==> src/rtl/mem_port_arbiter.sv <==
// Burst arbiter for the shared single-port image/filter memory: grants whole bursts,
// generates beat addresses and routes read data back. Define MEM_ARB_FIXED_PRIO_EN for fixed priority.
module mem_port_arbiter #(
  parameter int NUM_REQ = 3,
  parameter int ADDR_W  = 16,
  parameter int DATA_W  = 32,
  parameter int LEN_W   = 8,
  parameter int MEM_LAT = 1
) (
  input  logic                      clk,
  input  logic                      rst_n,
  input  logic [NUM_REQ-1:0]        req,
  input  logic [NUM_REQ-1:0]        req_we,
  input  logic [NUM_REQ*ADDR_W-1:0] req_addr,
  input  logic [NUM_REQ*LEN_W-1:0]  req_len,
  input  logic [NUM_REQ*DATA_W-1:0] wdata,
  output logic [NUM_REQ-1:0]        gnt,
  output logic [NUM_REQ-1:0]        wready,
  output logic [NUM_REQ-1:0]        rvalid,
  output logic [DATA_W-1:0]         rdata,
  output logic                      busy,
  output logic                      mem_en,
  output logic                      mem_we,
  output logic [ADDR_W-1:0]         mem_addr,
  output logic [DATA_W-1:0]         mem_wdata,
  input  logic [DATA_W-1:0]         mem_rdata
);
  localparam int IDX_W = (NUM_REQ > 1) ? $clog2(NUM_REQ) : 1;

  typedef enum logic {IDLE, BURST} state_t;
  state_t state, state_nx;

  logic [IDX_W-1:0]  win, pick;
  logic              found;
  logic [ADDR_W-1:0] addr_q;
  logic [LEN_W-1:0]  len_q, beat;
  logic              we_q;
  logic              in_burst, rd_beat;

  logic [MEM_LAT:1]  vld_pipe;
  logic [IDX_W-1:0]  tag_pipe [1:MEM_LAT];

`ifdef MEM_ARB_FIXED_PRIO_EN
  // Descending scan so the lowest requesting index is the last assignment.
  always_comb begin
    pick  = '0;
    found = 1'b0;
    for (int i = NUM_REQ-1; i >= 0; i--) begin
      if (req[i]) begin
        pick  = IDX_W'(i);
        found = 1'b1;
      end
    end
  end
`else
  logic [IDX_W-1:0] ptr;

  // Scan offsets from ptr downward so the smallest offset from ptr wins.
  always_comb begin
    int idx;
    idx   = 0;
    pick  = '0;
    found = 1'b0;
    for (int i = NUM_REQ-1; i >= 0; i--) begin
      idx = (int'(ptr) + i) % NUM_REQ;
      if (req[idx]) begin
        pick  = IDX_W'(idx);
        found = 1'b1;
      end
    end
  end

  always_ff @(posedge clk or negedge rst_n) begin
    if (!rst_n)
      ptr <= '0;
    else if (state == IDLE && found)
      ptr <= (pick == IDX_W'(NUM_REQ-1)) ? '0 : pick + 1'b1;
  end
`endif

  always_ff @(posedge clk or negedge rst_n) begin
    if (!rst_n) state <= IDLE;
    else        state <= state_nx;
  end

  always_comb begin
    state_nx = state;
    case (state)
      IDLE:    if (found) state_nx = BURST;
      BURST:   if (beat == len_q) state_nx = IDLE;
      default: state_nx = IDLE;
    endcase
  end

  always_ff @(posedge clk or negedge rst_n) begin
    if (!rst_n) begin
      win    <= '0;
      addr_q <= '0;
      len_q  <= '0;
      we_q   <= 1'b0;
      beat   <= '0;
    end else if (state == IDLE) begin
      if (found) begin
        win    <= pick;
        addr_q <= req_addr[int'(pick)*ADDR_W +: ADDR_W];
        len_q  <= req_len[int'(pick)*LEN_W +: LEN_W];
        we_q   <= req_we[pick];
        beat   <= '0;
      end
    end else begin
      addr_q <= addr_q + 1'b1;
      beat   <= beat + 1'b1;
    end
  end

  assign in_burst  = (state == BURST);
  assign rd_beat   = in_burst && !we_q;
  assign mem_en    = in_burst;
  assign mem_we    = in_burst && we_q;
  assign mem_addr  = in_burst ? addr_q : '0;
  assign mem_wdata = mem_we ? wdata[int'(win)*DATA_W +: DATA_W] : '0;

  // Read tags ride alongside the memory latency so rvalid lines up with mem_rdata.
  always_ff @(posedge clk or negedge rst_n) begin
    if (!rst_n) begin
      vld_pipe <= '0;
      for (int i = 1; i <= MEM_LAT; i++) tag_pipe[i] <= '0;
    end else begin
      vld_pipe[1] <= rd_beat;
      tag_pipe[1] <= win;
      for (int i = 2; i <= MEM_LAT; i++) begin
        vld_pipe[i] <= vld_pipe[i-1];
        tag_pipe[i] <= tag_pipe[i-1];
      end
    end
  end

  always_comb begin
    gnt    = '0;
    wready = '0;
    rvalid = '0;
    if (in_burst && beat == '0) gnt[win] = 1'b1;
    if (mem_we) wready[win] = 1'b1;
    if (vld_pipe[MEM_LAT]) rvalid[tag_pipe[MEM_LAT]] = 1'b1;
  end

  assign rdata = vld_pipe[MEM_LAT] ? mem_rdata : '0;
  assign busy  = in_burst || (|vld_pipe);

endmodule

==> config.mk <==
export PLATFORM = asap7
export DESIGN_NAME = mem_port_arbiter
export DESIGN_NICKNAME = d
export VERILOG_FILES = /design/src/rtl/mem_port_arbiter.sv
export SDC_FILE = /design/constraint.sdc
export NUM_CORES = 1
export LEC_CHECK = 0
export BUFFER_PORTS_ARGS = -buffer_cell BUFx2_ASAP7_75t_R
export CORE_ASPECT_RATIO = 1.2
export CORE_MARGIN = 0.75
export CORE_UTILIZATION = 46
export CORNER = BC
export DETAILED_ROUTE_END_ITERATION = 8
export MAX_ROUTING_LAYER = M5
export PLACE_DENSITY = 0.8
export SETUP_SLACK_MARGIN = 2.0
export SLEW_MARGIN = 20
export SYNTH_ARGS = -nofsm -noshare
export SYNTH_HDL_FRONTEND = slang
export SYNTH_SLANG_ARGS = --single-unit
==> constraint.sdc <==
# times in ps, capacitances in fF
create_clock -name clk -period 280 [get_ports clk]
set_input_delay 28 -clock clk [delete_from_list [all_inputs] [get_ports clk]]
set_output_delay 28 -clock clk [all_outputs]
set_load 0.5 [all_outputs]
==> results of run 1 <==
## through the flow
| step | total power, mW | utilization |
|---|---|---|
| floorplan | 1.57 | - |
| global placement | 1.91 | 0.654 |
| detailed placement | 1.93 | 0.654 |
| CTS | 2.06 | 0.661 |
| global route | 2.14 | 0.661 |
| finish | 2.07 | 0.661 |
## report_power, final
part | leakage [nW] | internal, mW | switching [mW]
logic | 45.5 | 0.840 | 0.584
clock network | 0.620 | 0.0679 | 0.0694
registers | 4.67 | 0.371 | 0.134
## sequential cells by signal, indices dropped and copies added (netlist names)
signal / count
addr_q: 16
beat: 8
len_q: 8
mem_en: 1
ptr: 2
tag_pipe: 2
vld_pipe: 1
we_q: 1
win: 1
## placed cells by master, fill, tap and decap left out, drive strengths merged
master,instances
AND3,25
AOI22,1
TIEHI,40
OA222,1
XOR2,4
NAND2,13
OR3,19
OR4,2
OAI21,10
NOR2,25
OA22,1
AO221,6
OR5,4
AND5,1
OA21,16
INV,34
OAI22,1
OR2,4
BUF,320
AND2,136
DFFASRHQN,40
AO22,32
XNOR2,2
OA33,1
AOI21,5
OA211,9
AND4,1
AO21,96
AO32,5
## final timing paths
path                         startpoint      endpoint  cells after the start  slack, ps
max                              ptr[1]  mem_wdata[2]                      5         20
min                               rst_n     addr_q[9]                      1       -0.2
max reg2reg                   addr_q[0]    addr_q[15]                      6         27
min reg2reg                      win[1]   tag_pipe[1]                      1         42
max in group asynchronous         rst_n        ptr[1]                      1        241
min in group clk           req_addr[39]     addr_q[7]                      2          4
## cells by family after synthesis
| logic type | Yosys count | synth area share |
|---|---|---|
| buf+inv | 79 | 0.0791 |
| flops | 40 | 0.250 |
| simple gates | 230 | 0.337 |
| xor+xnor | 6 | 0.0159 |
| other cells | 1 | 0.000721 |
| compound gates | 184 | 0.317 |
## worst register-to-register path, delay by kind of cell, from the launching register on
kind,cells,stage delay [ps]
AND/OR/NAND/NOR,4,156
flip-flops,1,56
AO/OA/AOI/OAI,2,37
## final cells by class
class / instances / area (µm²) / share of cell area
flip-flops and latches: 40 / 15.2 / 0.177
well taps: 92 / 2.68 / 0.0314
repair buffers: 312 / 23.0 / 0.269
tie cells: 40 / 1.75 / 0.0205
clock buffers: 8 / 0.831 / 0.00972
inverters: 34 / 1.49 / 0.0174
multi-input cells: 420 / 40.6 / 0.475
## per-layer routing
metal	vias up	wire length [µm]	GRT usage
M2	3193	610	0.283
M6	0	0	-
M5	0	157	0.0593
M3	614	873	0.266
M7	-	0	-
M1	2446	-	-
M4	154	297	0.0562
==> run metrics, run 1 <==
status=complete, but fails checks; failing checks=negative hold slack; Startpoint Class=flip-flop; DR DRC count=0; Die W=12.0 µm; share of layout cells above drive strength 1=0.581; vias in the first global route=a little over 6,000; Slew Viols, Final=0; Die Span Y=between 10 and 15 µm; Clk pin slew, worst setup/hold paths=~17 ps; setup TNS=0 ps; Post-DP HPWL=1580 µm; Fin Clk Skew=2.50 ps; Setup Slack @ Placement=32.1 ps; critical path class=reg2out; diode count=0; Hold/Removal Path Class=in2async; Root Driver=BUFx4; Vias per Instance=6.77; DR pass1 iterations=4; CTS sink count=40; Final Hold Violating Endpoints=1; Ports=300; unrepaired setup endpoints after global routing=false; RePlAce Congestion=about 0.64; Num CTS Buffers=5; Avg Cell Area, Syn=between 0.1 and 0.15 µm²; CTS Buffer Depth=2; # nets final=1,061; Skew-Pair Late Insertion Delay=approximately 42 ps; Slew HR=0.529; 1st-iter DRT viols=107; Crit path max-delay family=simple AND/OR/NAND/NOR gates; H-tree levels=2; Core ar.=129 µm²; GRT overflow=0; Synth Cell Area=60.6 µm²; largest cells by area after synthesis=DFFASRHQNx1 (25%), AND2x2 (20%), AO21x1 (14%); fill count=749; Max IR drop VDD=between 7000 and 8000 µV; post-route antenna net violation count=0; Pwr per Cell Area=24,200 nW/µm²; post-cts resize count=0; Placed Area=84.7 µm²; Worst Path Max Fanout=38; Leak Pwr=between 50 and 60 nW; synth warn=1; first-pass GRT wire length=roughly 3000 µm; Unique masters post-synth=32; hold buffers post-CTS=0; Synth Register Bits=40; fin cells=about 950; CP max stage delay=slightly below 50 ps; PortBufs=299; fin crit share=0.927; Most common cell on crit path=AND2x2; postcts setup bufs=0; CP Data Arrival Time=232 ps; top-area cell type share of the netlist area=0.250; Initial Utilization=0.468; Synth-to-Final Area Change=41.1%; Max Clk Rate=3850 MHz; Post-Synthesis Cells=540; register area share after synthesis=0.250; final setup violation count=0; Top FF cell, synth=DFFASRHQNx1; Commonest cells post-synth=AND2x2 (136), AO21x1 (96), BUFx2 (44); Core Rows=46; count leader, synth=AND2x2; post-route setup slack=a little over 20 ps; wire per inst=roughly 2 µm; Max Cap Viol=0; slew at the pin with the worst max-slew slack=151 ps; Die ar.=169 µm²; CTS tree=done; CP endpoint kind=primary output; total number of vias=6,407; Routed WL=1940 µm; hold_ws=-0.166 ps; gr usage total=0.176; dpl cells=938; sum of buffers and inverters on the critical path=2; post-route cell area=85.5 µm²; WP data required=252 ps; slowest cell on the critical path=AND2x2; largest net degree at the start of global routing=48; crit path cell chain=BUFx3 > AND2x2 > AO22x1 > AND2x2 > BUFx2; Synth area leader=DFFASRHQNx1; fraction of registers with async set/reset=1.00; Final Critical Period=260 ps
Power figures use the tool's default switching activity.
==> inputs of run 2 (changes only) <==
--- a/config.mk
+++ b/config.mk
@@ -8,11 +8,11 @@
 export BUFFER_PORTS_ARGS = -buffer_cell BUFx2_ASAP7_75t_R
 export CORE_ASPECT_RATIO = 1.2
 export CORE_MARGIN = 0.75
-export CORE_UTILIZATION = 46
+export CORE_UTILIZATION = 49
 export CORNER = BC
 export DETAILED_ROUTE_END_ITERATION = 8
 export MAX_ROUTING_LAYER = M5
-export PLACE_DENSITY = 0.8
+export PLACE_DENSITY = 0.84
 export SETUP_SLACK_MARGIN = 2.0
 export SLEW_MARGIN = 20
 export SYNTH_ARGS = -nofsm -noshare
==> constraint.sdc (replaced) <==
# times in ps, capacitances in fF
create_clock -name clk -period 302 [get_ports clk]
set_input_delay 30.2 -clock clk [delete_from_list [all_inputs] [get_ports clk]]
set_output_delay 30.2 -clock clk [all_outputs]
set_load 0.5 [all_outputs]
==> run 2 against run 1 <==
Compared with the run above:
- the run now ends clean
- global-route usage grew 0.83 points
- via count is 1.3% lower
- critical path depth up 1
- non-clock buffer count fell by 5
- clock-buffer cell count decreased by 1
- critical path type is now reg2reg
- largest cell class unchanged
- largest power group unchanged
==> run metrics, run 2 (synthesis results as in run 1) <==
status=complete, no violations; Die W=11.7 µm (-2.7%); Max Clk Rate=3740 MHz; dpl cells=929 (-0.96%); Max IR drop VDD=6280 µV (-21%); RePlAce Congestion=0.644 (about the same); Routed WL=1930 µm (-0.41%); commonest cells after routing, fill and taps aside=BUFx2 (299), AND2x2 (136), AO21x1 (96); Top reg by flops=addr_q; Final Hold Violating Endpoints=0 (-1); CTS Buffer Depth=2 (unchanged); Slew Viols, Final=0 (unchanged); slew at the pin with the worst max-slew slack=152 ps (+1.65 ps); H-tree levels=2 (unchanged); largest net degree at the start of global routing=48 (unchanged); # nets final=1,056 (-0.47%); P_int=1.18 mW (-7.7%); Ports=300 (unchanged); DR pass1 iterations=4 (unchanged); final setup violation count=0 (unchanged); Slew HR=0.524 (-0.00515); register area=15.2 µm² (unchanged); critical path class=reg2reg; Hold/Removal Path Class=in2async; gr usage total=0.184 (+0.00831); share of layout cells above drive strength 1=0.578 (-0.00297); 1st-iter DRT viols=143 (+34%); Core Rows=44 (-4.3%); largest registers=addr_q: 16 flops, beat: 8 flops, len_q: 8 flops; Die Span Y=13.7 µm (-2.8%); GRT overflow=0 (unchanged); Final Critical Period=267 ps; setup TNS=0 ps (unchanged); part of the power in registers=0.251 (+0.006); Initial Utilization=0.505 (+0.0370); Pwr per Cell Area=22,400 nW/µm² (-7.1%); Comb power frac=0.680 (-0.009); final core occ=0.708 (+0.0473); unrepaired setup endpoints after global routing=false; Clk pwr share=0.069 (+0.003); CP Data Arrival Time=306 ps (+74 ps); CTS sink count=40 (unchanged); total number of vias=6,324 (-1.3%); fin crit share=0.885; PortBufs=299 (unchanged); Die ar.=160 µm² (-5.4%); hold_ws=3.21 ps (+3.37 ps); first-pass GRT wire length=2960 µm (-1.2%); wl on M2=548 µm (-10%); fill count=696 (-7.1%); Num CTS Buffers=5 (unchanged); Vias per Instance=6.76 (-0.24%); vias in the first global route=5,988 (-2.6%); Clk pin slew, worst setup/hold paths=17 ps (about the same); wire per inst=2.06 µm (+0.65%); Max Cap Viol=0 (unchanged); CTS tree=done; post-cts resize count=0 (unchanged); DR DRC count=0 (unchanged); Synth-to-Final Area Change=40.1%; max reg flops=16 (unchanged); fin cells=936 (-1.1%); CP endpoint kind=flip-flop; post-route antenna net violation count=0 (unchanged); WP data required=340 ps (+88 ps); Switching Share=0.381 (-0.000407); Leak Pwr=50.3 nW (-0.92%); Root Driver=BUFx4; postcts setup bufs=0 (unchanged); Fin Clk Skew=2.13 ps (-0.378 ps); commonest non-fill, non-tap cell in the layout=BUFx2; M4 WL=330 µm (+11%); hold buffers post-CTS=0 (unchanged); Core ar.=120 µm² (-7.3%); multi-input logic area=40.6 µm² (unchanged); Post-DP HPWL=1590 µm (+0.75%); diode count=0 (unchanged); M3 wire len=925 µm (+6.0%); Worst Path Max Fanout=5 (-87%); Startpoint Class=flip-flop; P_sw=726 µW (-7.9%); Skew-Pair Late Insertion Delay=42 ps (about the same)
-- run 2: cell types whose count changed in the layout (fill, tap and decap cells not counted) --
cell    delta
BUFx3      -4
BUFx2      -2
BUFx8      +1
BUFx6f     -1
-- run 2: worst max-delay path: stages (launching register included) --
cell         delay (ps)
DFFASRHQNx1          55
OR5x1                50
OR5x1                48
OR5x1                47
OR3x1                25
OA21x2               13
OA211x2              25
-- run 2: routing by layer --
metal  track usage  part of all wire
M4          0.0576              0.17
M7               -                 0
M5          0.0550             0.065
M6               -                 0
M2           0.278              0.28
M3           0.299              0.48
-- run 2: final cells by class --
| class | instances | area share |
|---|---|---|
| multi-input cells | 420 | 0.478 |
| repair buffers | 307 | 0.265 |
| flip-flops and latches | 40 | 0.178 |
| well taps | 88 | 0.0302 |
| tie cells | 40 | 0.0206 |
| inverters | 34 | 0.0175 |
| clock buffers | 7 | 0.0101 |
-- run 2: path summary, 6_finish.rpt --
check / startpoint / endpoint / slack (ps) / cells past startpoint
max reg2reg: addr_q[4] / addr_q[15] / 35 / 6
min: rst_n / addr_q[9] / 3 / 1
max in group asynchronous: rst_n / beat[7] / 261 / 1
max: addr_q[4] / addr_q[15] / 35 / 6
min in group clk: req_addr[39] / addr_q[7] / 5 / 2
min reg2reg: win[1] / tag_pipe[1] / 42 / 1
-- run 2: metrics by stage --
step / area, µm² / total power, mW / setup WS, ps
CTS: 85.0 / 1.91 / 35.9
global route: 85.0 / 1.98 / 25.2
floorplan: 62.3 / 1.45 / 52.8
global placement: 84.1 / 1.75 / 43.1
detailed placement: 84.1 / 1.78 / 38.5
finish: 85.0 / 1.91 / 34.8
-- run 2: power by group through the flow --
stage | clock network (mW) | registers [mW] | logic (mW)
after floorplan | 0 | 0.444 | 1.01
after global placement | 0 | 0.478 | 1.28
after detailed placement | 0 | 0.483 | 1.29
after CTS | 0.132 | 0.477 | 1.30
after global routing | 0.138 | 0.486 | 1.35
final | 0.132 | 0.479 | 1.30
==> inputs of run 3 (changes only) <==
--- a/config.mk
+++ b/config.mk
@@ -6,13 +6,15 @@
 export NUM_CORES = 1
 export LEC_CHECK = 0
 export BUFFER_PORTS_ARGS = -buffer_cell BUFx2_ASAP7_75t_R
+export CAP_MARGIN = 25
 export CORE_ASPECT_RATIO = 1.2
 export CORE_MARGIN = 0.75
-export CORE_UTILIZATION = 49
+export CORE_UTILIZATION = 50
 export CORNER = BC
+export CTS_BUF_LIST = BUFx8_ASAP7_75t_R
 export DETAILED_ROUTE_END_ITERATION = 8
 export MAX_ROUTING_LAYER = M5
-export PLACE_DENSITY = 0.84
+export PLACE_DENSITY = 0.86
 export SETUP_SLACK_MARGIN = 2.0
 export SLEW_MARGIN = 20
 export SYNTH_ARGS = -nofsm -noshare
==> run 3 against run 2 <==
Compared with the run above:
- final area is 0.29% higher
- final cell count is 0.11% higher
- setup slack worse by 20 ps
- sequential power hardly changed
- non-clock buffer count stayed put
- clock-buffer cell count is 2 lower
- power is 0.90% higher
- fmax is 7.0% lower
- hold slack better by 7.1 ps
- highest routed layer unchanged
==> run metrics, run 3 (synthesis results as in run 1) <==
Routed WL=1890 µm (-2.0%); status=complete, no violations; hold_ws=10.3 ps (+7.13 ps); Fin Clk Skew=2.34 ps (+0.211 ps); Final Hold Violating Endpoints=0 (unchanged); Ports=300 (unchanged); share of layout cells above drive strength 1=0.577 (-0.000681); P_int=1.19 mW (+0.94%); Pwr per Cell Area=22,600 nW/µm² (+0.61%); Comb power frac=0.673 (-0.007); RePlAce Congestion=0.628 (-2.4%); sum of buffers and inverters on the critical path=2 (+2); Max Cap Viol=0 (unchanged); slowest cell on the critical path=NOR2x1; Vias per Instance=6.75 (about the same); CP endpoint kind=primary output; Die Span Y=13.6 µm (-0.89%); vias in the first global route=6,165 (+3.0%); final core occ=0.714 (+0.00588); max reg flops=16 (unchanged); largest net degree at the start of global routing=48 (unchanged); 1st-iter DRT viols=97 (-32%); Setup Slack @ Placement=40.5 ps (+1.94 ps); Post-DP HPWL=1530 µm (-3.8%); Max Clk Rate=3480 MHz (-7.0%); PortBufs=299 (unchanged); dpl cells=929 (unchanged); CTS tree=done; Startpoint Class=flip-flop; setup TNS=0 ps (unchanged); Hold/Removal Path Class=in2reg; total number of vias=6,329 (+0.079%); Initial Utilization=0.508 (+0.00272); commonest non-fill, non-tap cell in the layout=BUFx2; Num CTS Buffers=5 (unchanged); Core Rows=44 (unchanged); Die ar.=157 µm² (-1.8%); fin crit share=0.952 (+0.0667); post-route cell area=85.2 µm² (+0.29%); postcts setup bufs=0 (unchanged); CP Data Arrival Time=257 ps (-48 ps); post-route setup slack=14.6 ps (-20.1 ps); critical path class=reg2out; unrepaired setup endpoints after global routing=false; largest registers=addr_q: 16 flops, beat: 8 flops, len_q: 8 flops; Placed Area=84.2 µm² (about the same); post-cts resize count=0 (unchanged); gr usage total=0.184 (-0.000832); Max IR drop VDD=7370 µV (+17%); post-route antenna net violation count=0 (unchanged); final setup violation count=0 (unchanged); DR DRC count=0 (unchanged); CP max stage delay=75 ps (+20 ps); DR pass1 iterations=4 (unchanged); slew at the pin with the worst max-slew slack=166 ps (+13.3 ps); CTS sink count=40 (unchanged); Switching Share=0.381 (about the same); Skew-Pair Late Insertion Delay=37 ps (-5 ps); CTS Buffer Depth=2 (unchanged); Final Critical Period=287 ps (+20.1 ps); Slew HR=0.482 (-0.0415); WP data required=272 ps (-69 ps); diode count=0 (unchanged); crit path cell chain=BUFx6f > NOR2x1 > AND2x2 > BUFx2; H-tree levels=2 (unchanged); Slew Viols, Final=0 (unchanged); hold buffers post-CTS=0 (unchanged); Leak Pwr=50.7 nW (+0.74%); Worst Path Max Fanout=47 (+42); commonest cells after routing, fill and taps aside=BUFx2 (299), AND2x2 (136), AO21x1 (96); Pwr Total=1.92 mW (+0.90%); P_sw=732 µW (+0.85%); Top reg by flops=addr_q; Die W=11.6 µm (-0.88%); Clk pin slew, worst setup/hold paths=14 ps (-4 ps); Clk pwr share=0.078 (+0.009); part of the power in registers=0.249 (-0.002); fin cells=937 (+0.11%); Core ar.=119 µm² (-0.53%); # nets final=1,056 (unchanged); Root Driver=BUFx8; first-pass GRT wire length=2930 µm (-1.0%); GRT overflow=0 (unchanged); Synth-to-Final Area Change=40.5%; Crit path max-delay family=simple AND/OR/NAND/NOR gates; wire per inst=2.02 µm (-2.1%)
run 3: changes by cell type in the layout (fill, tap and decap cells not counted), sizes merged:
cell / previous run / this run
INV: 34 / 37
BUF: 314 / 312
run 3: power groups by stage:
stage               logic (mW)  clock network [mW]  registers (mW)
floorplan                 1.01                   0           0.444
global placement          1.27                   0           0.479
detailed placement        1.29                   0           0.483
CTS                       1.29               0.149           0.479
global route              1.35               0.154           0.488
finish                    1.30               0.149           0.479
run 3: metal layers:
metal,wire length (µm),vias to the layer above,global-route usage,part of all wire
M2,567,3140,0.295,0.30
M4,285,146,0.0396,0.15
M7,0,-,-,0
M3,912,607,0.300,0.48
M6,0,0,-,0
M1,-,2436,-,-
M5,126,0,0.0507,0.067
run 3: worst register-to-register path, stage by stage, from the launching register on:
cell and delay (ps):
DFFASRHQNx1 55, OR5x1 49, OR5x1 49, OR5x1 48
OR3x1 24, OA21x2 13, OA211x2 25
run 3: layout make-up:
type	count	area, µm²
Clock buffer	5	0.875
Tie cell	40	1.75
Fill cell	684	34.1
Multi-Input combinational cell	420	40.6
Sequential cell	40	15.2
Timing Repair Buffer	307	22.6
Tap cell	88	2.57
Inverter	34	1.49
Clock inverter	3	0.175
run 3: path summary, 6_finish.rpt:
| kind | startpoint | endpoint | slack, ps | depth (start not counted) |
|---|---|---|---|---|
| worst max-delay path | mem_en | mem_wdata[27] | 15 | 4 |
| worst min-delay path | req_addr[39] | addr_q[7] | 10 | 2 |
| worst max register to register | addr_q[1] | addr_q[15] | 34 | 6 |
| worst min register to register | win[1] | tag_pipe[1] | 42 | 1 |
| max in group asynchronous | rst_n | beat[4] | 259 | 1 |
| min in group asynchronous | rst_n | addr_q[9] | 14 | 1 |
